This design was run with a modified .lib file in place of the original IHP SG13G2 PDK's. Gate delays, capacitances and power were changed (see the excerpt below), so these are not the results of the original IHP SG13G2. The PDK's .lef, .gds and wire RC files are unchanged.

## src/rtl/button_cmd_encoder.sv

```systemverilog
// Button front end: synchronizes and debounces six push-buttons, priority-encodes them
// to ASCII command bytes and emits one fixed-width command pulse per debounced press.
module button_cmd_encoder #(
    parameter int DEBOUNCE_CYCLES = 270000,
    parameter int HOLD_CYCLES     = 16
) (
    input  logic       clk,
    input  logic       reset,
    input  logic [5:0] btn,
    input  logic       asleep,
    output logic [7:0] cmd,
    output logic       cmd_valid,
    output logic       busy
);

    localparam int MAX_COUNT = (DEBOUNCE_CYCLES > HOLD_CYCLES) ? DEBOUNCE_CYCLES : HOLD_CYCLES;
    localparam int CW        = $clog2(MAX_COUNT + 1);

    localparam logic [CW-1:0] DEB_MAX  = CW'(DEBOUNCE_CYCLES);
    localparam logic [CW-1:0] DEB_LAST = CW'(DEBOUNCE_CYCLES - 1);
    localparam logic [CW-1:0] HOLD_MAX = CW'(HOLD_CYCLES);
    localparam logic [CW-1:0] ONE      = CW'(1);

    typedef enum logic [1:0] {
        IDLE    = 2'd0,
        QUAL    = 2'd1,
        EMIT    = 2'd2,
        RELEASE = 2'd3
    } state_t;

    state_t        state_reg;
    logic [5:0]    sync_reg;
    logic [5:0]    s_reg;
    logic [7:0]    cand_reg;
    logic [7:0]    cmd_reg;
    logic          valid_reg;
    logic [CW-1:0] cnt_reg;

    logic [5:0]    masked;
    logic [7:0]    code;

    // While asleep only the wake button may produce a command.
    assign masked = asleep ? (s_reg & 6'b10_0000) : s_reg;

    always_comb begin
        code = 8'h00;
        if      (masked[5]) code = 8'h77;
        else if (masked[4]) code = 8'h73;
        else if (masked[3]) code = 8'h62;
        else if (masked[2]) code = 8'h64;
        else if (masked[1]) code = 8'h70;
        else if (masked[0]) code = 8'h65;
    end

    always_ff @(posedge clk) begin
        if (!reset) begin
            state_reg <= IDLE;
            sync_reg  <= 6'd0;
            s_reg     <= 6'd0;
            cand_reg  <= 8'h00;
            cmd_reg   <= 8'h00;
            valid_reg <= 1'b0;
            cnt_reg   <= '0;
        end else begin
            sync_reg <= btn;
            s_reg    <= sync_reg;
            case (state_reg)
                IDLE: begin
                    if (code != 8'h00) begin
                        cand_reg  <= code;
                        cnt_reg   <= ONE;
                        state_reg <= QUAL;
                    end
                end
                QUAL: begin
                    if (code != cand_reg) begin
                        cnt_reg   <= '0;
                        state_reg <= IDLE;
                    end else if (cnt_reg == DEB_MAX) begin
                        cmd_reg   <= cand_reg;
                        valid_reg <= 1'b1;
                        cnt_reg   <= ONE;
                        state_reg <= EMIT;
                    end else begin
                        cnt_reg <= cnt_reg + ONE;
                    end
                end
                EMIT: begin
                    // Pulse width is fixed; buttons and asleep are ignored here.
                    if (cnt_reg == HOLD_MAX) begin
                        cmd_reg   <= 8'h00;
                        valid_reg <= 1'b0;
                        cnt_reg   <= '0;
                        state_reg <= RELEASE;
                    end else begin
                        cnt_reg <= cnt_reg + ONE;
                    end
                end
                RELEASE: begin
                    // Any activity restarts the all-released debounce window.
                    if (s_reg != 6'd0) begin
                        cnt_reg <= '0;
                    end else if (cnt_reg == DEB_LAST) begin
                        cnt_reg   <= '0;
                        state_reg <= IDLE;
                    end else begin
                        cnt_reg <= cnt_reg + ONE;
                    end
                end
                default: begin
                    cnt_reg   <= '0;
                    state_reg <= IDLE;
                end
            endcase
        end
    end

    assign cmd       = cmd_reg;
    assign cmd_valid = valid_reg;
    assign busy      = (state_reg != IDLE);

endmodule

```

## config.mk

```make
export PLATFORM = ihp-sg13g2
export DESIGN_NAME = button_cmd_encoder
export DESIGN_NICKNAME = d
export VERILOG_FILES = /design/src/rtl/button_cmd_encoder.sv
export SDC_FILE = /design/constraint.sdc
export NUM_CORES = 1
export LEC_CHECK = 0
export BUFFER_PORTS_ARGS = -buffer_cell sg13g2_buf_4
export CORE_UTILIZATION = 45
export CTS_CLUSTER_DIAMETER = 50
export DETAILED_ROUTE_END_ITERATION = 8
export GPL_TIMING_DRIVEN = 0
export HOLD_SLACK_MARGIN = 0.1
export LIB_FILES = /design/modified/sg13g2_stdcell_typ_1p20V_25C.lib
export PLACE_DENSITY = 0.68
export SLEW_MARGIN = 20
export SYNTH_ARGS = -nofsm -noshare
export SYNTH_HDL_FRONTEND = slang
export SYNTH_SLANG_ARGS = --single-unit
```

## constraint.sdc

```tcl
create_clock -name clk -period 5.4 [get_ports clk]
set_clock_uncertainty 0.2 [all_clocks]
set_input_delay 0.81 -clock clk [delete_from_list [all_inputs] [get_ports clk]]
set_output_delay 0.81 -clock clk [all_outputs]
set_load 0.005 [all_outputs]
```

## ihp-sg13g2_excerpts/config.mk

```make
# Some lines of ihp-sg13g2/config.mk
# The design's config.mk overrides what is set with ?=.
export DONT_USE_CELLS += \
sg13g2_lgcp_1 \
sg13g2_sighold \
sg13g2_slgcp_1 \
sg13g2_dfrbp_2
export IO_PLACER_V ?= Metal2
export IO_PLACER_H ?= Metal3
export MIN_ROUTING_LAYER    ?= Metal2
export MAX_ROUTING_LAYER    ?= Metal5
```

## ihp-sg13g2_excerpts/tech.lef

```lef
# Some lines of ihp-sg13g2/lef/sg13g2_tech.lef
LAYER Metal1
  TYPE ROUTING ;
  DIRECTION HORIZONTAL ;
  PITCH 0.42 ;
  WIDTH 0.16 ;
END Metal1
LAYER Metal2
  TYPE ROUTING ;
  DIRECTION VERTICAL ;
  PITCH 0.48 ;
  WIDTH 0.20 ;
END Metal2
LAYER Metal3
  TYPE ROUTING ;
  DIRECTION HORIZONTAL ;
  PITCH 0.42 ;
  WIDTH 0.20 ;
END Metal3
LAYER Metal4
  TYPE ROUTING ;
  DIRECTION VERTICAL ;
  PITCH 0.48 ;
  WIDTH 0.20 ;
END Metal4
LAYER Metal5
  TYPE ROUTING ;
  DIRECTION HORIZONTAL ;
  PITCH 0.42 ;
  WIDTH 0.20 ;
END Metal5
# Some lines of ihp-sg13g2/lef/sg13g2_stdcell.lef
SITE CoreSite
  CLASS CORE ;
  SIZE 0.48 BY 3.78 ;
END CoreSite
```

## ihp-sg13g2_excerpts/setRC.tcl

```tcl
# Some lines of ihp-sg13g2/setRC.tcl
# Resistance in kohm and capacitance in pF, per um of wire. Final timing uses extracted values instead.
set_layer_rc -layer Metal2 -resistance 2.53519E-03 -capacitance 1.69121E-04
set_layer_rc -layer Metal3 -resistance 1.54329E-03 -capacitance 1.82832E-04
set_layer_rc -layer Metal4 -resistance 6.31424E-04 -capacitance 1.66454E-04
set_layer_rc -layer Metal5 -resistance 6.84051E-04 -capacitance 8.57431E-05
set_wire_rc -signal -resistance 2.07259E-03 -capacitance 1.73072E-04
set_wire_rc -clock -resistance 2.48603E-03 -capacitance 1.44812E-04
```

## ihp-sg13g2_excerpts/modified/cells.lib

```liberty
/* modified .lib (not the original values) */
/* An excerpt, not the whole library; the values are the modified ones that the flow read. It holds,
   for a selection of cell families, the type with the most total area after synthesis of run 1.
   Some cells of the worst setup path after layout of run 1 are included. Some of that path's arcs
   have their delay table, with only the index points near the path's slews and loads. Of an arc's
   conditions, only those that set its delay on the path are kept. Further tables are examples, with
   their first few index points only. Other cells, attributes and tables are omitted. */
/* /design/modified/sg13g2_stdcell_typ_1p20V_25C.lib (modified) */
library (sg13g2_stdcell_typ_1p20V_25C) {
  delay_model : table_lookup;
  capacitive_load_unit (1,pf);
  leakage_power_unit : "1pW";
  time_unit : "1ns";
  voltage_unit : "1V";
  nom_voltage : 1.2;
  power_lut_template (POWER_7x7ds1) {
    variable_1 : input_transition_time;
    variable_2 : total_output_net_capacitance;
  }
  lu_table_template (TIMING_DELAY_7x7ds1) {
    variable_1 : input_net_transition;
    variable_2 : total_output_net_capacitance;
  }
  power_lut_template (passive_POWER_7x1ds1) {
    variable_1 : input_transition_time;
  }
  cell (sg13g2_a21oi_1) {
    area : 9.072;
    cell_leakage_power : 168.281;
    pin (Y) {
      direction : "output";
      function : "!((A1*A2)+B1)";
      max_capacitance : 0.3;
    }
    pin (A1) {
      direction : "input";
      capacitance : 0.00340573;
      rise_capacitance : 0.00337409;
      fall_capacitance : 0.00343737;
    }
    pin (A2) {
      direction : "input";
      capacitance : 0.00344592;
      rise_capacitance : 0.00349828;
      fall_capacitance : 0.00339357;
    }
    pin (B1) {
      direction : "input";
      capacitance : 0.00325247;
      rise_capacitance : 0.00333214;
      fall_capacitance : 0.0031728;
    }
  }
  cell (sg13g2_a221oi_1) {
    area : 14.5152;
    pin (Y) {
      direction : "output";
      function : "!((A1*A2)+(B1*B2)+C1)";
      max_capacitance : 0.3;
      timing () {
        related_pin : "A2";
        timing_sense : negative_unate;
        timing_type : combinational;
        when : "(A1 * B1 * !B2 * !C1)";
        cell_rise (TIMING_DELAY_7x7ds1) {
          index_1 ("0.0186, 0.0966");
          index_2 ("0.001, 0.0234");
          values ( \
            "0.150649, 0.404214", \
            "0.189088, 0.44425" \
          );
        }
      }
    }
    pin (A1) {
      direction : "input";
      capacitance : 0.0033522;
      rise_capacitance : 0.00332361;
      fall_capacitance : 0.00338079;
    }
    pin (A2) {
      direction : "input";
      capacitance : 0.00339279;
      rise_capacitance : 0.00344736;
      fall_capacitance : 0.00333823;
    }
    pin (B1) {
      direction : "input";
      capacitance : 0.00330472;
      rise_capacitance : 0.00329532;
      fall_capacitance : 0.00331412;
    }
    pin (B2) {
      direction : "input";
      capacitance : 0.00341327;
      rise_capacitance : 0.00348633;
      fall_capacitance : 0.00334021;
    }
    pin (C1) {
      direction : "input";
      capacitance : 0.00322717;
      rise_capacitance : 0.00331471;
      fall_capacitance : 0.00313963;
    }
  }
  cell (sg13g2_and2_1) {
    area : 9.072;
    cell_leakage_power : 316.503;
    pin (X) {
      direction : "output";
      function : "(A*B)";
      max_capacitance : 0.3;
      timing () {
        related_pin : "A";
        timing_sense : positive_unate;
        timing_type : combinational;
        cell_rise (TIMING_DELAY_7x7ds1) {
          index_1 ("0.0186, 0.0966");
          index_2 ("0.001, 0.0234, 0.039");
          values ( \
            "0.0981203, 0.199921, 0.264602", \
            "0.145761, 0.249003, 0.313571" \
          );
        }
      }
      internal_power () {
        related_pin : "B";
        rise_power (POWER_7x7ds1) {
          index_1 ("0.0186, 0.0966, 0.174");
          index_2 ("0.001, 0.0234");
          values ( \
            "0.00572132, 0.006016", \
            "0.00554082, 0.0058046", \
            "0.00550794, 0.00572782" \
          );
        }
      }
    }
    pin (A) {
      direction : "input";
      capacitance : 0.0029748;
      rise_capacitance : 0.00297691;
      fall_capacitance : 0.00297267;
    }
    pin (B) {
      direction : "input";
      capacitance : 0.00296726;
      rise_capacitance : 0.00302971;
      fall_capacitance : 0.00290481;
    }
  }
  cell (sg13g2_buf_16) {
    area : 45.36;
    cell_leakage_power : 3338.79;
    pin (X) {
      direction : "output";
      function : "A";
      max_capacitance : 4.8;
      timing () {
        related_pin : "A";
        timing_sense : positive_unate;
        timing_type : combinational;
        cell_rise (TIMING_DELAY_7x7ds1) {
          index_1 ("0.0186, 0.0966");
          index_2 ("0.001, 0.3744, 0.624");
          values ( \
            "0.0666038, 0.154631, 0.207064", \
            "0.111396, 0.200843, 0.253165" \
          );
        }
      }
    }
    pin (A) {
      direction : "input";
      capacitance : 0.0179024;
      rise_capacitance : 0.0182026;
      fall_capacitance : 0.0176022;
    }
  }
  cell (sg13g2_dfrbpq_1) {
    area : 48.9888;
    cell_leakage_power : 750.459;
    pin (Q) {
      direction : "output";
      function : "IQ";
      max_capacitance : 0.3;
      timing () {
        related_pin : "CLK";
        timing_sense : non_unate;
        timing_type : rising_edge;
        cell_rise (TIMING_DELAY_7x7ds1) {
          index_1 ("0.0186, 0.0966");
          index_2 ("0.001, 0.0234, 0.039");
          values ( \
            "0.201642, 0.285807, 0.341685", \
            "0.250109, 0.335016, 0.391043" \
          );
        }
      }
    }
    pin (CLK) {
      direction : "input";
      capacitance : 0.00354519;
      rise_capacitance : 0.00380077;
      fall_capacitance : 0.00324701;
      internal_power () {
        rise_power (passive_POWER_7x1ds1) {
          index_1 ("0.0186, 0.0966");
          values ( \
            "0.0109363, 0.0105539" \
          );
        }
      }
    }
    pin (D) {
      direction : "input";
      capacitance : 0.00181711;
      rise_capacitance : 0.0018042;
      fall_capacitance : 0.00183004;
    }
    pin (RESET_B) {
      direction : "input";
      capacitance : 0.00651092;
      rise_capacitance : 0.00652364;
      fall_capacitance : 0.00650033;
    }
    ff (IQ,IQN) {
      clear : "RESET_B'";
      clocked_on : "CLK";
      next_state : "D";
    }
  }
  cell (sg13g2_inv_1) {
    area : 5.4432;
    cell_leakage_power : 97.655;
    pin (Y) {
      direction : "output";
      function : "!(A)";
      max_capacitance : 0.3;
    }
    pin (A) {
      direction : "input";
      capacitance : 0.00375636;
      rise_capacitance : 0.00382415;
      fall_capacitance : 0.00368858;
    }
  }
  cell (sg13g2_inv_8) {
    area : 18.144;
    pin (Y) {
      direction : "output";
      function : "!(A)";
      max_capacitance : 2.4;
      timing () {
        related_pin : "A";
        timing_sense : negative_unate;
        timing_type : combinational;
        cell_fall (TIMING_DELAY_7x7ds1) {
          index_1 ("0.174, 0.3294, 0.6408");
          index_2 ("0.001, 0.1872");
          values ( \
            "0.0414301, 0.16246", \
            "0.051597, 0.216795", \
            "0.0652735, 0.297056" \
          );
        }
      }
    }
    pin (A) {
      direction : "input";
      capacitance : 0.0294104;
      rise_capacitance : 0.0299363;
      fall_capacitance : 0.0288846;
    }
  }
  cell (sg13g2_mux2_1) {
    area : 18.144;
    cell_leakage_power : 428.63;
    pin (X) {
      direction : "output";
      function : "(!S*A0)+(S*A1)";
      max_capacitance : 0.3;
      timing () {
        related_pin : "A0";
        timing_sense : positive_unate;
        timing_type : combinational;
        cell_rise (TIMING_DELAY_7x7ds1) {
          index_1 ("0.0186, 0.0966, 0.174");
          index_2 ("0.001, 0.0234, 0.039");
          values ( \
            "0.0940926, 0.1782, 0.231068", \
            "0.136389, 0.220893, 0.273875", \
            "0.165171, 0.250739, 0.303891" \
          );
        }
      }
    }
    pin (A0) {
      direction : "input";
      capacitance : 0.00266933;
      rise_capacitance : 0.00271009;
      fall_capacitance : 0.00262856;
    }
    pin (A1) {
      direction : "input";
      capacitance : 0.00276923;
      rise_capacitance : 0.00280982;
      fall_capacitance : 0.00272863;
    }
    pin (S) {
      direction : "input";
      capacitance : 0.0048483;
      rise_capacitance : 0.00489273;
      fall_capacitance : 0.00480387;
    }
  }
  cell (sg13g2_nand2_1) {
    area : 7.2576;
    cell_leakage_power : 194.989;
    pin (Y) {
      direction : "output";
      function : "!(A*B)";
      max_capacitance : 0.3;
    }
    pin (A) {
      direction : "input";
      capacitance : 0.00363627;
      rise_capacitance : 0.00368883;
      fall_capacitance : 0.00358372;
    }
    pin (B) {
      direction : "input";
      capacitance : 0.00375243;
      rise_capacitance : 0.003901;
      fall_capacitance : 0.00360385;
    }
  }
  cell (sg13g2_nand3b_1) {
    area : 12.7008;
    pin (Y) {
      direction : "output";
      function : "!(!A_N*B*C)";
      max_capacitance : 0.3;
      timing () {
        related_pin : "B";
        timing_sense : negative_unate;
        timing_type : combinational;
        cell_fall (TIMING_DELAY_7x7ds1) {
          index_1 ("0.174, 0.3294, 0.6408");
          index_2 ("0.001, 0.0234");
          values ( \
            "0.135262, 0.354715", \
            "0.167376, 0.428794", \
            "0.212153, 0.548659" \
          );
        }
      }
    }
    pin (A_N) {
      direction : "input";
      capacitance : 0.00280043;
      rise_capacitance : 0.00283818;
      fall_capacitance : 0.00276266;
    }
    pin (B) {
      direction : "input";
      capacitance : 0.00374609;
      rise_capacitance : 0.00387928;
      fall_capacitance : 0.0036129;
    }
    pin (C) {
      direction : "input";
      capacitance : 0.0037672;
      rise_capacitance : 0.00392005;
      fall_capacitance : 0.00361435;
    }
  }
  cell (sg13g2_nor2_1) {
    area : 7.2576;
    cell_leakage_power : 194.041;
    pin (Y) {
      direction : "output";
      function : "!(A+B)";
      max_capacitance : 0.3;
      timing () {
        related_pin : "A";
        timing_sense : negative_unate;
        timing_type : combinational;
        cell_rise (TIMING_DELAY_7x7ds1) {
          index_1 ("0.0966, 0.174");
          index_2 ("0.001, 0.0234, 0.039");
          values ( \
            "0.07414, 0.230565, 0.332357", \
            "0.0886688, 0.261251, 0.364341" \
          );
        }
      }
    }
    pin (A) {
      direction : "input";
      capacitance : 0.00389207;
      rise_capacitance : 0.00385559;
      fall_capacitance : 0.00392855;
    }
    pin (B) {
      direction : "input";
      capacitance : 0.0037364;
      rise_capacitance : 0.00383075;
      fall_capacitance : 0.00364204;
    }
  }
  cell (sg13g2_o21ai_1) {
    area : 9.072;
    cell_leakage_power : 217.821;
    pin (Y) {
      direction : "output";
      function : "!((A1+A2)*B1)";
      max_capacitance : 0.3;
      timing () {
        related_pin : "A1";
        timing_sense : negative_unate;
        timing_type : combinational;
        cell_fall (TIMING_DELAY_7x7ds1) {
          index_1 ("0.174, 0.3294, 0.6408");
          index_2 ("0.001, 0.0234, 0.039");
          values ( \
            "0.0817963, 0.187731, 0.249388", \
            "0.101438, 0.23164, 0.300255", \
            "0.125209, 0.298897, 0.382081" \
          );
        }
      }
    }
    pin (A1) {
      direction : "input";
      capacitance : 0.00414701;
      rise_capacitance : 0.00426094;
      fall_capacitance : 0.00403307;
    }
    pin (A2) {
      direction : "input";
      capacitance : 0.00410894;
      rise_capacitance : 0.00433887;
      fall_capacitance : 0.003879;
    }
    pin (B1) {
      direction : "input";
      capacitance : 0.00394784;
      rise_capacitance : 0.00405853;
      fall_capacitance : 0.00383716;
    }
  }
  cell (sg13g2_or2_1) {
    area : 9.072;
    cell_leakage_power : 280.344;
    pin (X) {
      direction : "output";
      function : "(A+B)";
      max_capacitance : 0.3;
      timing () {
        related_pin : "A";
        timing_sense : positive_unate;
        timing_type : combinational;
        cell_rise (TIMING_DELAY_7x7ds1) {
          index_1 ("0.0186, 0.0966");
          index_2 ("0.001, 0.0234");
          values ( \
            "0.062567, 0.135799", \
            "0.103819, 0.177631" \
          );
        }
      }
    }
    pin (A) {
      direction : "input";
      capacitance : 0.00254281;
      rise_capacitance : 0.00253308;
      fall_capacitance : 0.00255254;
    }
    pin (B) {
      direction : "input";
      capacitance : 0.00236603;
      rise_capacitance : 0.00241943;
      fall_capacitance : 0.00231263;
    }
  }
  cell (sg13g2_tiehi) {
    area : 7.2576;
    cell_leakage_power : 73.7439;
    pin (L_HI) {
      direction : "output";
      function : "1";
    }
  }
  cell (sg13g2_xor2_1) {
    area : 14.5152;
    cell_leakage_power : 279.074;
    pin (X) {
      direction : "output";
      function : "(A^B)";
      max_capacitance : 0.3;
      timing () {
        related_pin : "B";
        timing_sense : positive_unate;
        timing_type : combinational;
        when : "!A";
        cell_rise (TIMING_DELAY_7x7ds1) {
          index_1 ("0.0966, 0.174, 0.3294, 0.6408");
          index_2 ("0.001, 0.0234, 0.039");
          values ( \
            "0.162449, 0.362359, 0.499482", \
            "0.195026, 0.395052, 0.532158", \
            "0.243123, 0.44364, 0.581074", \
            "0.310792, 0.515273, 0.653252" \
          );
        }
      }
      internal_power () {
        related_pin : "B";
        rise_power (POWER_7x7ds1) {
          index_1 ("0.0186, 0.0966, 0.174");
          index_2 ("0.001, 0.0234, 0.039");
          values ( \
            "0.00541773, 0.0050985, 0.00493346", \
            "0.00488642, 0.0048441, 0.00473747", \
            "0.00476775, 0.0047839, 0.00470565" \
          );
        }
      }
    }
    pin (A) {
      direction : "input";
      capacitance : 0.00557291;
      rise_capacitance : 0.00563924;
      fall_capacitance : 0.00550657;
    }
    pin (B) {
      direction : "input";
      capacitance : 0.00498154;
      rise_capacitance : 0.00506027;
      fall_capacitance : 0.00490282;
    }
  }
}
```

The following results are with the modified .lib, not the original.
== Yosys cells after proc, flatten, opt, wreduce, memory -nomap -nowiden ==
Index checks and enable logic that the tools add are counted.
Cells by class
  add/sub/neg operators: 1
  multiply operators: 0
  divide/modulo/power cells: 0
  order comparisons: 0
  equality and inequality tests: 14
  shift-type cells: 0
  multiplexer cells: 29
  bitwise gates (word level): 0
  reduce and logical (&&, ||, !) cells: 8
Operator list (number)
  19-bit two-way mux: 6
  19-bit one-hot mux with 4 select lines: 1
  7-bit two-way mux: 6
  19-bit == test, second input constant: 2
  8-bit two-way mux: 3
  19-bit by 1-bit adder with 19-bit output, second input constant: 1
  19-bit by 5-bit == test with 1-bit output, second input constant: 1
  8-bit one-hot mux with 2 select lines: 1
  2-bit two-way mux: 6
  2-bit != test, second input constant: 6
  8-bit != test: 1
  2-bit one-hot mux with 4 select lines: 1
  8-bit nonzero test: 1
  6-bit nonzero test: 1
  5-bit two-way mux: 1
  5-bit AND reduction: 1
  2-bit == test, second input constant: 2
  4-bit AND reduction: 1
  2-bit nonzero test: 2
  1-bit two-way mux: 3
  3-bit != test, second input constant: 1
  2-bit by 1-bit == test with 1-bit output, second input constant: 1
  2-bit zero test: 1
  1-bit one-hot mux with 2 select lines: 1
  2-bit AND reduction: 1
Word-level totals
  flip-flop bits (word level): 50
  latch bits: 0
  RAM bits: 0
  ROM bits: 0
  input port bits: 9
  output and inout port bits: 10
  word-level logic and storage cells: 59
  memories kept: 0

== Longest topological paths before layout ==
Gate-level depths: netlist of run 1.
  depth after elaboration: 10
  gate-level depth with buffers: 10
  depth with buffers taken out: 7

== Worst setup path before layout of run 1 ==
OpenSTA, ideal clock, no wires.
  kind: in2reg
  from: in asleep
  to: reg cnt_reg[18]
  library setup time: 0.163 ns
  data arrival time: 2.165 ns
  data required time: 5.037 ns
  setup slack: 2.872 ns
  stages on the path: 9
  path buffers: 2
  cells stage by stage: buf_16 > inv_8 > a221oi_1 > xor2_1 > nand3b_1 > a21oi_2 > a22oi_1 > buf_4 > a21oi_2
On the way
  longest elaborated chain between the ends: 10
  elaborated cells between the ends (all ways): 12
  classes of those cells: eq/ne (2); mux (9); reduce/logical (1)
Ends and longest elaborated chain
  start: declaration: line 10  | input logic asleep,
  5-bit two-way mux (*): line 43  | assign masked = asleep ? (s_reg & 6'b10_0000) : s_reg;
  7-bit two-way mux: line 52  | else if (masked[0]) code = 8'h65;
  7-bit two-way mux: line 51  | else if (masked[1]) code = 8'h70;
  7-bit two-way mux: line 50  | else if (masked[2]) code = 8'h64;
  7-bit two-way mux: line 49  | else if (masked[3]) code = 8'h62;
  7-bit two-way mux (*): line 48  | else if (masked[4]) code = 8'h73;
  7-bit two-way mux (*): line 47  | if (masked[5]) code = 8'h77;
  8-bit != test: line 76  | if (code != cand_reg) begin
  19-bit two-way mux: line 76
  19-bit one-hot mux with 4 select lines: line 67  | case (state_reg)
  end signal: assignment: line 85  | cnt_reg <= cnt_reg + ONE;
  end signal: assignment: line 96  | cnt_reg <= cnt_reg + ONE;
  end signal: assignment: line 107  | cnt_reg <= cnt_reg + ONE;
  end: declaration: line 37  | logic [CW-1:0] cnt_reg;
Every way passes the cells marked *; elsewhere a longest branch is shown, timed or not.
A chain may end at the register's enable or synchronous reset.

== Worst setup path in the final report of run 1 ==
  from: in asleep
  to: reg cnt_reg[3]
Same word-level chain as after synthesis.

== Use of the excerpt's cells after synthesis of run 1 ==
Cells by type
  dfrbpq_1: number 44, total area 2155.5 µm²
  xor2_1: number 16, total area 232.2 µm²
  and2_1: number 23, total area 208.7 µm²
  nor2_1: number 28, total area 203.2 µm²
  nand2_1: number 17, total area 123.4 µm²
  o21ai_1: number 11, total area 99.8 µm²
  a21oi_1: number 10, total area 90.7 µm²
  mux2_1: number 5, total area 90.7 µm²
  a221oi_1: number 6, total area 87.1 µm²
  buf_16: number 1, total area 45.4 µm²
  or2_1: number 5, total area 45.4 µm²
  inv_1: number 8, total area 43.5 µm²
  inv_8: number 1, total area 18.1 µm²
  nand3b_1: number 1, total area 12.7 µm²
  tiehi: number 1, total area 7.3 µm²
  types not in the excerpt (21): number 78, total area 839.9 µm²
  total: number 255, total area 4303.6 µm²

== Cell delays on the worst setup path of the routed design of run 1 ==
Extracted parasitics: loads include the wires, and delays are computed at the effective capacitance, not at the whole load.
Launch
  kind: in2reg
  arrival at the input port: 0.8100 ns
Arcs
  buf_16: timing arc A -> X, edges rise -> rise, wire delay to the input 0.0002 ns, slew at the input 0.0004 ns, fanout 2, load 0.0124 pF, arc delay 0.0588 ns, output arrival 0.8690 ns
  buf_1: timing arc A -> X, edges rise -> rise, wire delay to the input 0.0001 ns, slew at the input 0.0194 ns, fanout 8, load 0.0655 pF, arc delay 0.2770 ns, output arrival 1.1460 ns
  inv_8: timing arc A -> Y, edges rise -> fall, wire delay to the input 0.0008 ns, slew at the input 0.3217 ns, fanout 5, load 0.0222 pF, arc delay 0.0696 ns, output arrival 1.2164 ns
  a221oi_1: timing arc A2 -> Y, edges fall -> rise, wire delay to the input 0.0002 ns, slew at the input 0.0560 ns, fanout 2, load 0.0112 pF, arc delay 0.2850 ns, output arrival 1.5016 ns
  xor2_1: timing arc B -> X, edges rise -> rise, wire delay to the input 0.0001 ns, slew at the input 0.2545 ns, fanout 2, load 0.0137 pF, arc delay 0.3337 ns, output arrival 1.8354 ns
  nand3b_1: timing arc B -> Y, edges rise -> fall, wire delay to the input 0.0001 ns, slew at the input 0.2303 ns, fanout 1, load 0.0073 pF, arc delay 0.2131 ns, output arrival 2.0486 ns
  a21oi_2: timing arc B1 -> Y, edges fall -> rise, wire delay to the input 0.0001 ns, slew at the input 0.1474 ns, fanout 6, load 0.0302 pF, arc delay 0.2247 ns, output arrival 2.2734 ns
  o21ai_1: timing arc A1 -> Y, edges rise -> fall, wire delay to the input 0.0006 ns, slew at the input 0.2030 ns, fanout 1, load 0.0059 pF, arc delay 0.1095 ns, output arrival 2.3835 ns
  buf_4: timing arc A -> X, edges fall -> fall, wire delay to the input 0.0001 ns, slew at the input 0.0679 ns, fanout 3, load 0.0158 pF, arc delay 0.1147 ns, output arrival 2.4982 ns
  buf_1: timing arc A -> X, edges fall -> fall, wire delay to the input 0.0001 ns, slew at the input 0.0334 ns, fanout 8, load 0.0425 pF, arc delay 0.1864 ns, output arrival 2.6847 ns
  nor2_1: timing arc A -> Y, edges fall -> rise, wire delay to the input 0.0006 ns, slew at the input 0.1620 ns, fanout 1, load 0.0036 pF, arc delay 0.1065 ns, output arrival 2.7917 ns
At the end point
  data arrival time: 2.7918 ns
  data required time: 5.3258 ns
  setup slack: 2.5341 ns

The following results are with the modified .lib, not the original.
==> results of run 1 <==
## through the flow
step / power, W / hold WS, ps / cell area (µm²)
2_1_floorplan: 0.000502 / 145 / 4620
3_3_place_gp: 0.000514 / 147 / 4830
3_5_place_dp: 0.000516 / 150 / 4870
4_1_cts: 0.000658 / 164 / 5020
5_1_grt: 0.000679 / 179 / 5020
6_report: 0.000652 / 162 / 5020
## layout make-up
type / count / area, µm²
Fill cell: 531 / 4190
Sequential cell: 44 / 2160
Multi-Input combinational cell: 188 / 1930
Tie cell: 46 / 334
Timing Repair Buffer: 20 / 247
Buffer: 12 / 145
Clock buffer: 9 / 131
Inverter: 9 / 61.7
Clock inverter: 4 / 21.8
## worst max-delay path, delay by kind of cell
family	cells	cell delay, ps
buffers and inverters	5	710
AO/OA/AOI/OAI	3	610
XOR/XNOR	1	330
AND/OR/NAND/NOR	2	320
## Yosys cell counts, drive strengths merged, types with 2 or more instances
cell / count / area [µm²]
a21oi: 13 / 134
a221oi: 6 / 87.1
a22oi: 4 / 43.4
and2: 23 / 209
and3: 7 / 88.9
buf: 12 / 145
dfrbpq: 44 / 2160
inv: 9 / 61.7
mux2: 5 / 90.7
nand2: 17 / 123
nand2b: 2 / 23.6
nand3: 6 / 54.4
nand4: 9 / 98.0
nor2: 35 / 279
nor2b: 5 / 49.0
nor3: 11 / 99.8
nor4: 7 / 87.1
o21ai: 11 / 99.8
or2: 5 / 45.4
or3: 2 / 27.2
xnor2: 2 / 29.0
xor2: 16 / 232
## worst max-delay path by stage
stage,from,end,slack (ps),depth (start not counted)
4_1_cts,asleep,cnt_reg[3],2520,11
2_1_floorplan,asleep,cnt_reg[18],2870,9
6_report,asleep,cnt_reg[3],2530,11
3_3_place_gp,asleep,cnt_reg[4],2670,8
3_5_place_dp,asleep,cnt_reg[3],2210,11
5_1_grt,asleep,cnt_reg[3],2330,11
## power groups by stage
| stage | logic (W) | clock network (W) | registers (W) |
|---|---|---|---|
| final | 0.0000574 | 0.000143 | 0.000452 |
| after global routing | 0.0000646 | 0.000163 | 0.000452 |
| after detailed placement | 0.0000568 | 0 | 0.000459 |
| after global placement | 0.0000556 | 0 | 0.000459 |
| after floorplan | 0.0000450 | 0 | 0.000457 |
| after CTS | 0.0000571 | 0.000150 | 0.000451 |
## cells in the final DEF (no fill, tap or decap), types with 2 or more instances in the layout
master            n
sg13g2_a21oi_1   10
sg13g2_a21oi_2    3
sg13g2_a221oi_1   6
sg13g2_a22oi_1    4
sg13g2_and2_1    23
sg13g2_and3_1     7
sg13g2_buf_1     12
sg13g2_buf_2      3
sg13g2_buf_4     25
sg13g2_dfrbpq_1  44
sg13g2_inv_1     12
sg13g2_mux2_1     5
sg13g2_nand2_1   17
sg13g2_nand3_1    6
sg13g2_nand4_1    9
sg13g2_nor2_1    28
sg13g2_nor2_2     7
sg13g2_nor2b_1    4
sg13g2_nor3_1    11
sg13g2_nor4_1     6
sg13g2_o21ai_1   11
sg13g2_or2_1      5
sg13g2_tiehi     44
sg13g2_tielo      2
sg13g2_xnor2_1    2
sg13g2_xor2_1    16
## kinds of logic (layout without fill, tap and decap cells)
logic type	count (synthesis)	after routing	synth area share
XOR/XNOR	18	18	0.0607
AO/OA/AOI/OAI	35	35	0.0877
other	2	46	0.00337
buffers and inverters	21	54	0.0481
multiplexers	5	5	0.0211
AND/OR/NAND/NOR	130	130	0.278
flip-flops	44	44	0.501
## metal layers
layer / up-vias / global-route usage / wire length [µm]
Metal1: 1013 / - / -
Metal2: 714 / 0.128 / 3120
Metal3: 23 / 0.0785 / 2610
Metal4: 0 / 0 / 94
Metal5: - / 0 / 0
==> impl.org, run 1 <==
** Detailed routing
- Via density per instance :: ~5.3
- The detailed router finished its first iteration with 83 violations.
- For this block, the via count after detailed routing is roughly 1.8k.
- Wire length after detailed routing :: between 5000 and 6000 µm
- DRC violation count after routing :: 0
- The pre-antenna-repair detailed-routing pass consisted of 4 iterations.
- Number of nets with antenna violations after routing :: 0
- DR WL/cell :: 17.5 µm

** Floorplan
- The core region is between 9000 and 10,000 µm².
- Area of the die :: roughly 18,000 µm²
- The die is 133 µm wide.
- The flow inserted 0 tap cells.
- Top-level I/O count :: 19
- For this configuration, the core starts out at a cell density of 0.467.
- Num rows :: 25
- From bottom edge to top edge, the die measures about 130 µm.

** Synthesis
- Yosys synthesis warning count :: 1
- Post-synthesis sequential area ratio :: 0.501
- For this run, the leading register cell type out of synthesis is sg13g2_dfrbpq_1.
- Synthesis instantiated 36 different standard cells from the library.
- A synthesized cell averages ~17 µm².
- Synthesis produced ~260 cells.
- Area of the mapped netlist :: 4300 µm²
- Flops & latches, synth :: between 40 and 50

** Worst setup path
- The worst setup path is captured at a flop.
- The worst setup path is of the input pin to flop kind.
- Register-to-register setup slack :: between 3000 and 4000 ps
- Data required time of the worst path :: approximately 5300 ps
- Arr. time, crit path :: about 2800 ps
- In this run the critical register-to-register path is launched from s_reg[3].
- The number of cells on the worst reg-to-reg path is 9.
- The largest single stage delay on the critical path is roughly 330 ps.
- Most repeated library cell on the critical path :: sg13g2_buf_1
- Cell at the slowest stage of the critical path :: sg13g2_xor2_1
- Highest fanout seen on the critical path :: 8
- Cell-by-cell listing of the critical path :: buf_16 > buf_1 > inv_8 > a221oi_1 > xor2_1 > nand3b_1 > a21oi_2 > o21ai_1 > buf_4 > buf_1 > nor2_1
- RR Endpoint :: cnt_reg[3]
- The worst setup path is launched from an input pin.

** Global routing
- Entering global routing, the biggest net connects 9 pins.
- For this run the aggregate overflow at the end of global routing stands at 0.
- The via count of the first global-routing pass was 1,808.
- Number of antenna violations at the first check in global routing :: 0
- Gr usage total :: 0.0501
- Wire length of the first global-routing pass :: 9960 µm

** Final layout
- For this run, the post-layout net count is roughly 340.
- The register with the most flip-flops in the layout has 19 of them.
- Non-filler cells in the finished layout :: 332
- Fraction of layout instances using a drive strength above 1 :: 0.133
- The repair_antennas step left the layout with diodes totalling 0.
- The area growth from synthesis to layout is 16.7%.
- Final Util :: 0.545

** Outcome
- The run finished with clean final reports.

** Place
- Post-Place Worst Slack :: around 2200 ps
- Buffers placed on the I/O ports in this run total 14.
- Cell total after placement :: 319
- HPWL Detailed :: between 4000 and 5000 µm
- At the end of routability-driven placement, the weighted congestion stood at approximately 0.47.

** Clock network
- CTS buffer count :: 9
- In this run the number of H-tree levels came out at 3.
- Hold buffers post-CTS :: 0
- TritonCTS built the clock tree.
- After clock tree synthesis, the clock-pin slew on the worst setup and hold paths is ~60 ps.
- The later pin in the worst-skew pair is clocked with a latency of 290 ps.
- Postcts setup bufs :: 0
- CTS root buffer :: sg13g2_buf_4
- The clock drives 44 sinks.
- The longest clock path from root to sink contains 2 buffers.
- Post-CTS sizing :: 0

** Run
- Max-cap check violation count :: 0

** Pwr
- Sw Share :: 0.187
- Internal power summed over all cells :: around 0.00053 W
- The worst-case IR drop observed on VDD is 0.00119 V.
- Power density normalized to cell area :: 130 nW/µm²
- Switching power of the nets :: 0.000122 W
- Relative contribution of sequential cells to total power :: 0.693
- Of the total power, combinational logic draws 0.088.
- Power share of the clock group :: 0.219
- Pleak :: around 390 nW

** Min path
- Class of the tightest hold or removal check :: flop to flop
- Along the worst hold path, the cell count comes to 1.
- Worst hold path endpoint :: s_reg[0]
- Hold path startpoint :: sync_reg[0]

** STA
- Worst-case setup margin in the final layout :: roughly 2500 ps
- The clock period could shrink to 2870 ps.
- Hold Violations, Final :: 0
- The number of max-fanout violations in the final report came to 0.
- Worst slew margin relative to its limit :: 0.823
- Setup violations remaining at the end of the flow were counted as 0.
- The max-slew violation count came to 0.
- Dividing the final minimum period by the clock period gives 0.531.
- Achievable frequency :: between 300 and 400 MHz
- Sum Neg Setup Slack :: 0 ps
- Setup repair after global routing left no endpoint under its margin.
- Least-Margin Pin Slew :: between 400 and 500 ps
No activity file was read; power rests on OpenSTA's default activity.
==> run 2, diff against run 1 <==
clock period = 2.8 ns   (was 5.4 ns; I/O delays follow)
The following results are with the modified .lib, not the original.
==> impl.org, run 2 (same netlist as run 1, synthesis figures left out) <==
** Outcome
- Outcome :: finished, final reports clean

** Clock network
- CTS root buffer :: sg13g2_buf_4
- The clock drives 44 sinks.
- Clock-pin slew reported for the worst setup and hold paths after clock tree synthesis :: 60 ps
- TritonCTS built the clock tree.
- Post-CTS sizing :: 0
- Maximum level of the CTS H-tree :: 3
- Maximum root-to-sink buffer count :: 2
- In this run the post-CTS setup repair buffer count came out at 0.
- For this design, the CTS-stage hold fixing added 0 buffers.
- The later pin in the worst-skew pair is clocked with a latency of between 200 and 300 ps.
- CTS buffer count :: 9

** Global routing
- GRT overflow :: 0
- In the global route stage, overall resource usage came out at 0.0501.
- The number of antenna violations at the first check in global routing was 0.
- Vias in the first global route :: about 1.8k
- Entering global routing, the biggest net connects 9 pins.
- Wire length of the first global-routing pass :: 9960 µm

** Worst setup path
- The most numerous cell type found on the critical path is sg13g2_buf_1.
- The critical path goes through buf_16 > buf_1 > inv_8 > a221oi_1 > xor2_1 > nand3b_1 > a21oi_2 > o21ai_1 > buf_4 > buf_1 > nor2_1.
- Arr. time, crit path :: 2400 ps
- For this run, the slowest stage of the critical path takes ~330 ps.
- The worst setup path is captured at a flop.
- Among all stages on the critical path, the largest delay is contributed by sg13g2_xor2_1.
- At the worst endpoint, the required time is ~2700 ps.
- Broken down by cell family, the worst path's largest delay share belongs to buffers and inverters.
- The critical path is of the input pin to flop type.
- Launching element type of the critical path :: input pin
- Crit path buf inv count :: 5
- Highest fanout seen on the critical path :: 8

** Detailed routing
- First drt pass iteration count :: 4
- Wire length after detailed routing :: roughly 6000 µm
- Dividing the detail-routed via count by the number of cells gives approximately 5.3.
- DRC violation count after routing :: 0
- Total vias in the final route :: approximately 1.8k
- Number of nets with antenna violations after routing :: 0
- In this run, the number of DRC markers left after iteration 0 of detailed routing was 81.
- DR WL/cell :: around 17 µm

** STA
- At the pin with the least slew margin, the transition time is approximately 440 ps.
- The max-slew violation count came to 0.
- For this run, the top clock speed supported by timing is roughly 400 MHz.
- Final setup violation count :: 0
- Crit path time final :: approximately 2500 ps
- Sum Neg Setup Slack :: 0 ps
- Post-route clock period utilization :: 0.884
- Number of max-fanout violations in the final report :: 0
- The worst pin sits at a relative slew slack of 0.823.
- Hold Violations, Final :: 0
- Unrepaired setup endpoints after global routing :: false

** Floorplan
- During I/O placement, the number of pins put on the boundary was 19.
- Core Region :: slightly above 9000 µm²
- Die Span X :: around 130 µm
- During tapcell insertion the tool placed 0 well taps.
- Num rows :: 25
- Starting utilization of the core area :: 0.467
- The floorplan step defined a die boundary enclosing roughly 18,000 µm².
- Die H :: 133 µm

** Place
- Cell area after placement :: about 5000 µm²
- During placement, the flow inserted port buffers numbering 14.
- Global placement routability congestion :: between 0.4 and 0.5
- The wire-length estimate of the detail-placed layout is 4510 µm.

** Pwr
- Power density normalized to cell area :: around 250 nW/µm²
- The analysis attributes to cell leakage a power of between 300 and 400 nW.
- VDD sags by at most 0.00230 V.

** Final layout
- The register with the most flip-flops in the layout has 19 of them.
- Commonest non-fill, non-tap cells in the layout :: 44 x sg13g2_dfrbpq_1, 44 x sg13g2_tiehi, 28 x sg13g2_nor2_1, 25 x sg13g2_buf_4, 23 x sg13g2_and2_1
- # fillers :: 529
- Once layout is done, the placed cells without fillers occupy just over 5000 µm².
- Growth of design area from synthesis to finish :: 17.5%
- Antenna Cells :: 0
- Final net count :: approximately 340
- Fraction of layout instances using a drive strength above 1 :: 0.132

** Run
- Max-cap violations in this run came to 0.

** Min path
- The tightest min-delay check is of the input pin to flop type.
-- run 2: cell count changes in the layout (fill, tap and decap cells not counted) --
cell                  change
sg13g2_dlygate4sd3_1      +2
-- run 2: report_power, final --
group	switching, W	internal [W]	total (W)
sequential	0.0000134	0.000858	0.000871
clock	0.000155	0.000120	0.000275
combinational	0.0000669	0.0000454	0.000112
total	0.000235	0.00102	0.00126
-- run 2: stage by stage --
stage,power (W),setup WS [ps],util,hold WS (ps),cells
final,0.00126,324,0.549,134,334
after global routing,0.00131,123,0.549,100,334
after CTS,0.00127,315,0.545,118,332
after detailed placement,0.000994,2.55,0.529,150,319
after global placement,0.000992,458,0.524,147,313
after floorplan,0.000968,662,-,145,299
-- run 2: worst paths after layout --
path,depth (start not counted),startpoint,endpoint,slack (ps)
setup reg to reg,9,s_reg[3],cnt_reg[3],470
hold / removal,2,btn[0],sync_reg[0],130
hold reg to reg,1,sync_reg[0],s_reg[0],160
setup / recovery,11,asleep,cnt_reg[3],320
-- run 2: cell type report --
| type | count | area, µm² | area share |
|---|---|---|---|
| Multi-Input combinational cell | 188 | 1930 | 0.381 |
| Sequential cell | 44 | 2160 | 0.426 |
| Clock inverter | 4 | 21.8 | 0.00431 |
| Tie cell | 46 | 334 | 0.0660 |
| Inverter | 9 | 61.7 | 0.0122 |
| Clock buffer | 9 | 131 | 0.0258 |
| Buffer | 12 | 145 | 0.0287 |
| Timing Repair Buffer | 22 | 279 | 0.0553 |
-- run 2: per-layer routing --
metal	part of all wire	vias to the layer above	wire, µm	GRT usage
Metal5	0	-	0	0
Metal4	0.018	0	107	0
Metal3	0.45	27	2600	0.0785
Metal2	0.54	719	3130	0.128
Metal1	-	1017	-	-
-- run 2: worst reg2reg max path: stages (launching register included) --
cell	delay, ps
sg13g2_dfrbpq_1	290
sg13g2_nor2_1	120
sg13g2_a221oi_1	270
sg13g2_xor2_1	330
sg13g2_nand3b_1	210
sg13g2_a21oi_2	220
sg13g2_o21ai_1	110
sg13g2_buf_4	110
sg13g2_buf_1	190
sg13g2_nor2_1	110
==> run 3, diff against run 2 <==
CAP_MARGIN = 20   (was unset)
PLACE_DENSITY = unset   (was 0.68)
The following results are with the modified .lib, not the original.
==> impl.org, run 3 (same netlist as run 1, synthesis figures left out) <==
** Floorplan
- For this design the top-level I/O count stands at 19.
- The floorplan step defined a die boundary enclosing 17,600 µm².
- The die is 133 µm tall.
- Core Region :: 9210 µm²
- Die Span X :: about 130 µm
- The initialized floorplan defines 25 standard-cell rows.
- Tap insertion was completed with 0 tapcells.
- Starting utilization of the core area :: 0.467

** Worst setup path
- Arr. time, crit path :: between 2000 and 2500 ps
- The critical path is of the input pin to flop type.
- Reg2reg start :: s_reg[3]
- STA classifies the critical path startpoint as an input pin.
- The worst register-to-register path ends at cnt_reg[17].
- The number of buffers and inverters on the critical path is 5.
- Most repeated library cell on the critical path :: sg13g2_buf_1
- Of all nets on the critical path, the largest fanout is 8.
- Setup slack on the worst reg-to-reg path comes out at a little over 400 ps.
- The kind of cell with the highest combined delay along the critical path is buffers and inverters.
- Counting cells, the worst reg-to-reg path comes to 9.
- The critical path goes through buf_16 > buf_1 > inv_8 > a221oi_1 > xor2_1 > nand3b_1 > a21oi_2 > o21ai_1 > buf_4 > buf_1 > nor2_1.
- Cell at the slowest stage of the critical path :: sg13g2_xor2_1
- Highest cell delay on the worst timing path :: 340 ps
- STA classifies the critical path endpoint as a flop.
- For the worst setup path, the data required time is ~2700 ps.

** Pwr
- Largest voltage drop on the vdd net :: slightly below 0.002 V
- Internal power summed over all cells :: 0.00102 W
- Power share of the clock group :: 0.221
- The share of total power dissipated in combinational logic is 0.089.
- Summed over all nets, the switching power comes to ~0.00024 W.
- Pleak :: 394 nW
- Sw Share :: 0.190
- Relative contribution of sequential cells to total power :: 0.690
- Power density normalized to cell area :: around 250 nW/µm²

** Clock network
- After clock tree synthesis, the clock-pin slew on the worst setup and hold paths is roughly 60 ps.
- CTS root buffer :: sg13g2_buf_4
- Hold buffers post-CTS :: 0
- The clock tree synthesis step divided the H-tree into 3 levels.
- TritonCTS clock tree :: done
- The clock reaches the later pin of the worst-skew pair after around 290 ps.
- The clock drives 44 sinks.
- Maximum root-to-sink buffer count :: 2
- Once the clock tree was built, the setup fixing pass inserted 0 buffers.
- CTS buffer count :: 9
- Post-CTS sizing :: 0

** Global routing
- The first global-routing pass estimated around 10,000 µm of wire.
- Entering global routing, the biggest net connects 9 pins.
- For this run the aggregate overflow at the end of global routing stands at 0.
- Gr usage total :: 0.0503
- Number of antenna violations at the first check in global routing :: 0
- The via count of the first global-routing pass was approximately 1.8k.

** STA
- The number of hold-slack violations in the final timing report was 0.
- Derived from the worst setup path, the maximum achievable clock frequency is roughly 390 MHz.
- Post-route clock period utilization :: 0.904
- Number of slew-limit violations in the final report :: 0
- For the finished layout, the period the worst path requires is around 2500 ps.
- At the pin with the least slew margin, the transition time is around 430 ps.
- Worst hold slack :: approximately 130 ps
- Number of max-fanout violations in the final report :: 0
- Unrepaired setup endpoints after global routing :: false
- Final setup violation count :: 0
- Setup total negative slack on the finished layout was measured at 0 ps.
- The worst pin sits at a relative slew slack of 0.830.

** Detailed routing
- The first routing iteration left 79 violations.
- Wires add up to ~6000 µm.
- After detailed routing, the average wire length per cell comes to 18.3 µm.
- Via density per instance :: 5.38
- First drt pass iteration count :: 4
- In the routed design, unresolved DRC markers number 0.
- Number of nets with antenna violations after routing :: 0
- The routed layout has about 1.8k vias.

** Min path
- Along the worst hold path, the cell count comes to 2.
- The startpoint identified for the worst hold timing path is btn[2].
- Worst hold path endpoint :: sync_reg[2]
- Class of the tightest hold or removal check :: input pin to flop

** Final layout
- Growth of design area from synthesis to finish :: 16.7%
- The register with the most flip-flops in the layout has 19 of them.
- Fraction of layout instances using a drive strength above 1 :: 0.133
- Final net count :: between 300 and 400
- The library cells used most frequently in the layout, excluding fill and tap cells, are 44 x sg13g2_dfrbpq_1, 44 x sg13g2_tiehi, 28 x sg13g2_nor2_1, 25 x sg13g2_buf_4, 23 x sg13g2_and2_1.
- 0 antenna diodes ended up in the layout.
- Final Util :: 0.545

** Place
- HPWL Detailed :: 4610 µm
- In this run the tool buffered the top-level ports with 14 buffer cells.
- At the end of routability-driven placement, the weighted congestion stood at roughly 0.46.

** Run
- Max-cap check violation count :: 0

** Outcome
- Outcome :: finished, final reports clean
run 3: changes by cell type in the layout (fill, tap and decap cells not counted), sizes merged:
cell,before,now
dlygate4sd3,2,0
run 3: layer usage:
metal	wire length, µm	GRT usage	up-vias
Metal1	-	-	1012
Metal5	0	0	-
Metal2	3210	0.124	747
Metal4	91	0	0
Metal3	2770	0.0824	28
run 3: area by class of cell:
type / instances / area (µm²)
Clock buffer: 9 / 131
Buffer: 12 / 145
Multi-Input combinational cell: 188 / 1930
Tie cell: 46 / 334
Sequential cell: 44 / 2160
Clock inverter: 4 / 21.8
Inverter: 9 / 61.7
Timing Repair Buffer: 20 / 247
Fill cell: 520 / 4190
run 3: metrics by stage:
stage / setup WS [ps] / power (W) / std cells / instance area [µm²]
final: 268 / 0.00126 / 332 / 5020
after global routing: 108 / 0.00131 / 332 / 5020
after CTS: 282 / 0.00127 / 332 / 5020
after global placement: 446 / 0.000992 / 313 / 4830
after detailed placement: -23.2 / 0.000996 / 319 / 4870
after floorplan: 662 / 0.000968 / 299 / 4620
run 3: how the worst max path moves through the flow:
| stage | end | from | slack (ps) | cells after the start |
|---|---|---|---|---|
| finish | cnt_reg[17] | asleep | 270 | 11 |
| CTS | cnt_reg[17] | asleep | 280 | 11 |
| global placement | cnt_reg[4] | asleep | 450 | 8 |
| detailed placement | cnt_reg[17] | asleep | -20 | 11 |
| global route | cnt_reg[1] | asleep | 110 | 11 |
| floorplan | cnt_reg[18] | asleep | 660 | 9 |
run 3: power by group through the flow:
stage	Combinational [W]	Clock, W	Sequential (W)
6_report	0.000112	0.000279	0.000871
5_1_grt	0.000124	0.000313	0.000871
4_1_cts	0.000111	0.000292	0.000870
3_5_place_dp	0.000111	0	0.000885
3_3_place_gp	0.000108	0	0.000884
2_1_floorplan	0.0000867	0	0.000881
run 3: worst register-to-register path, stage by stage, from the launching register on:
cell and delay, ps:
sg13g2_dfrbpq_1 290, sg13g2_nor2_1 130, sg13g2_a221oi_1 300, sg13g2_xor2_1 340, sg13g2_nand3b_1 210, sg13g2_a21oi_2 230, sg13g2_o21ai_1 110, sg13g2_buf_4 120
sg13g2_buf_1 190, sg13g2_nor2_1 120
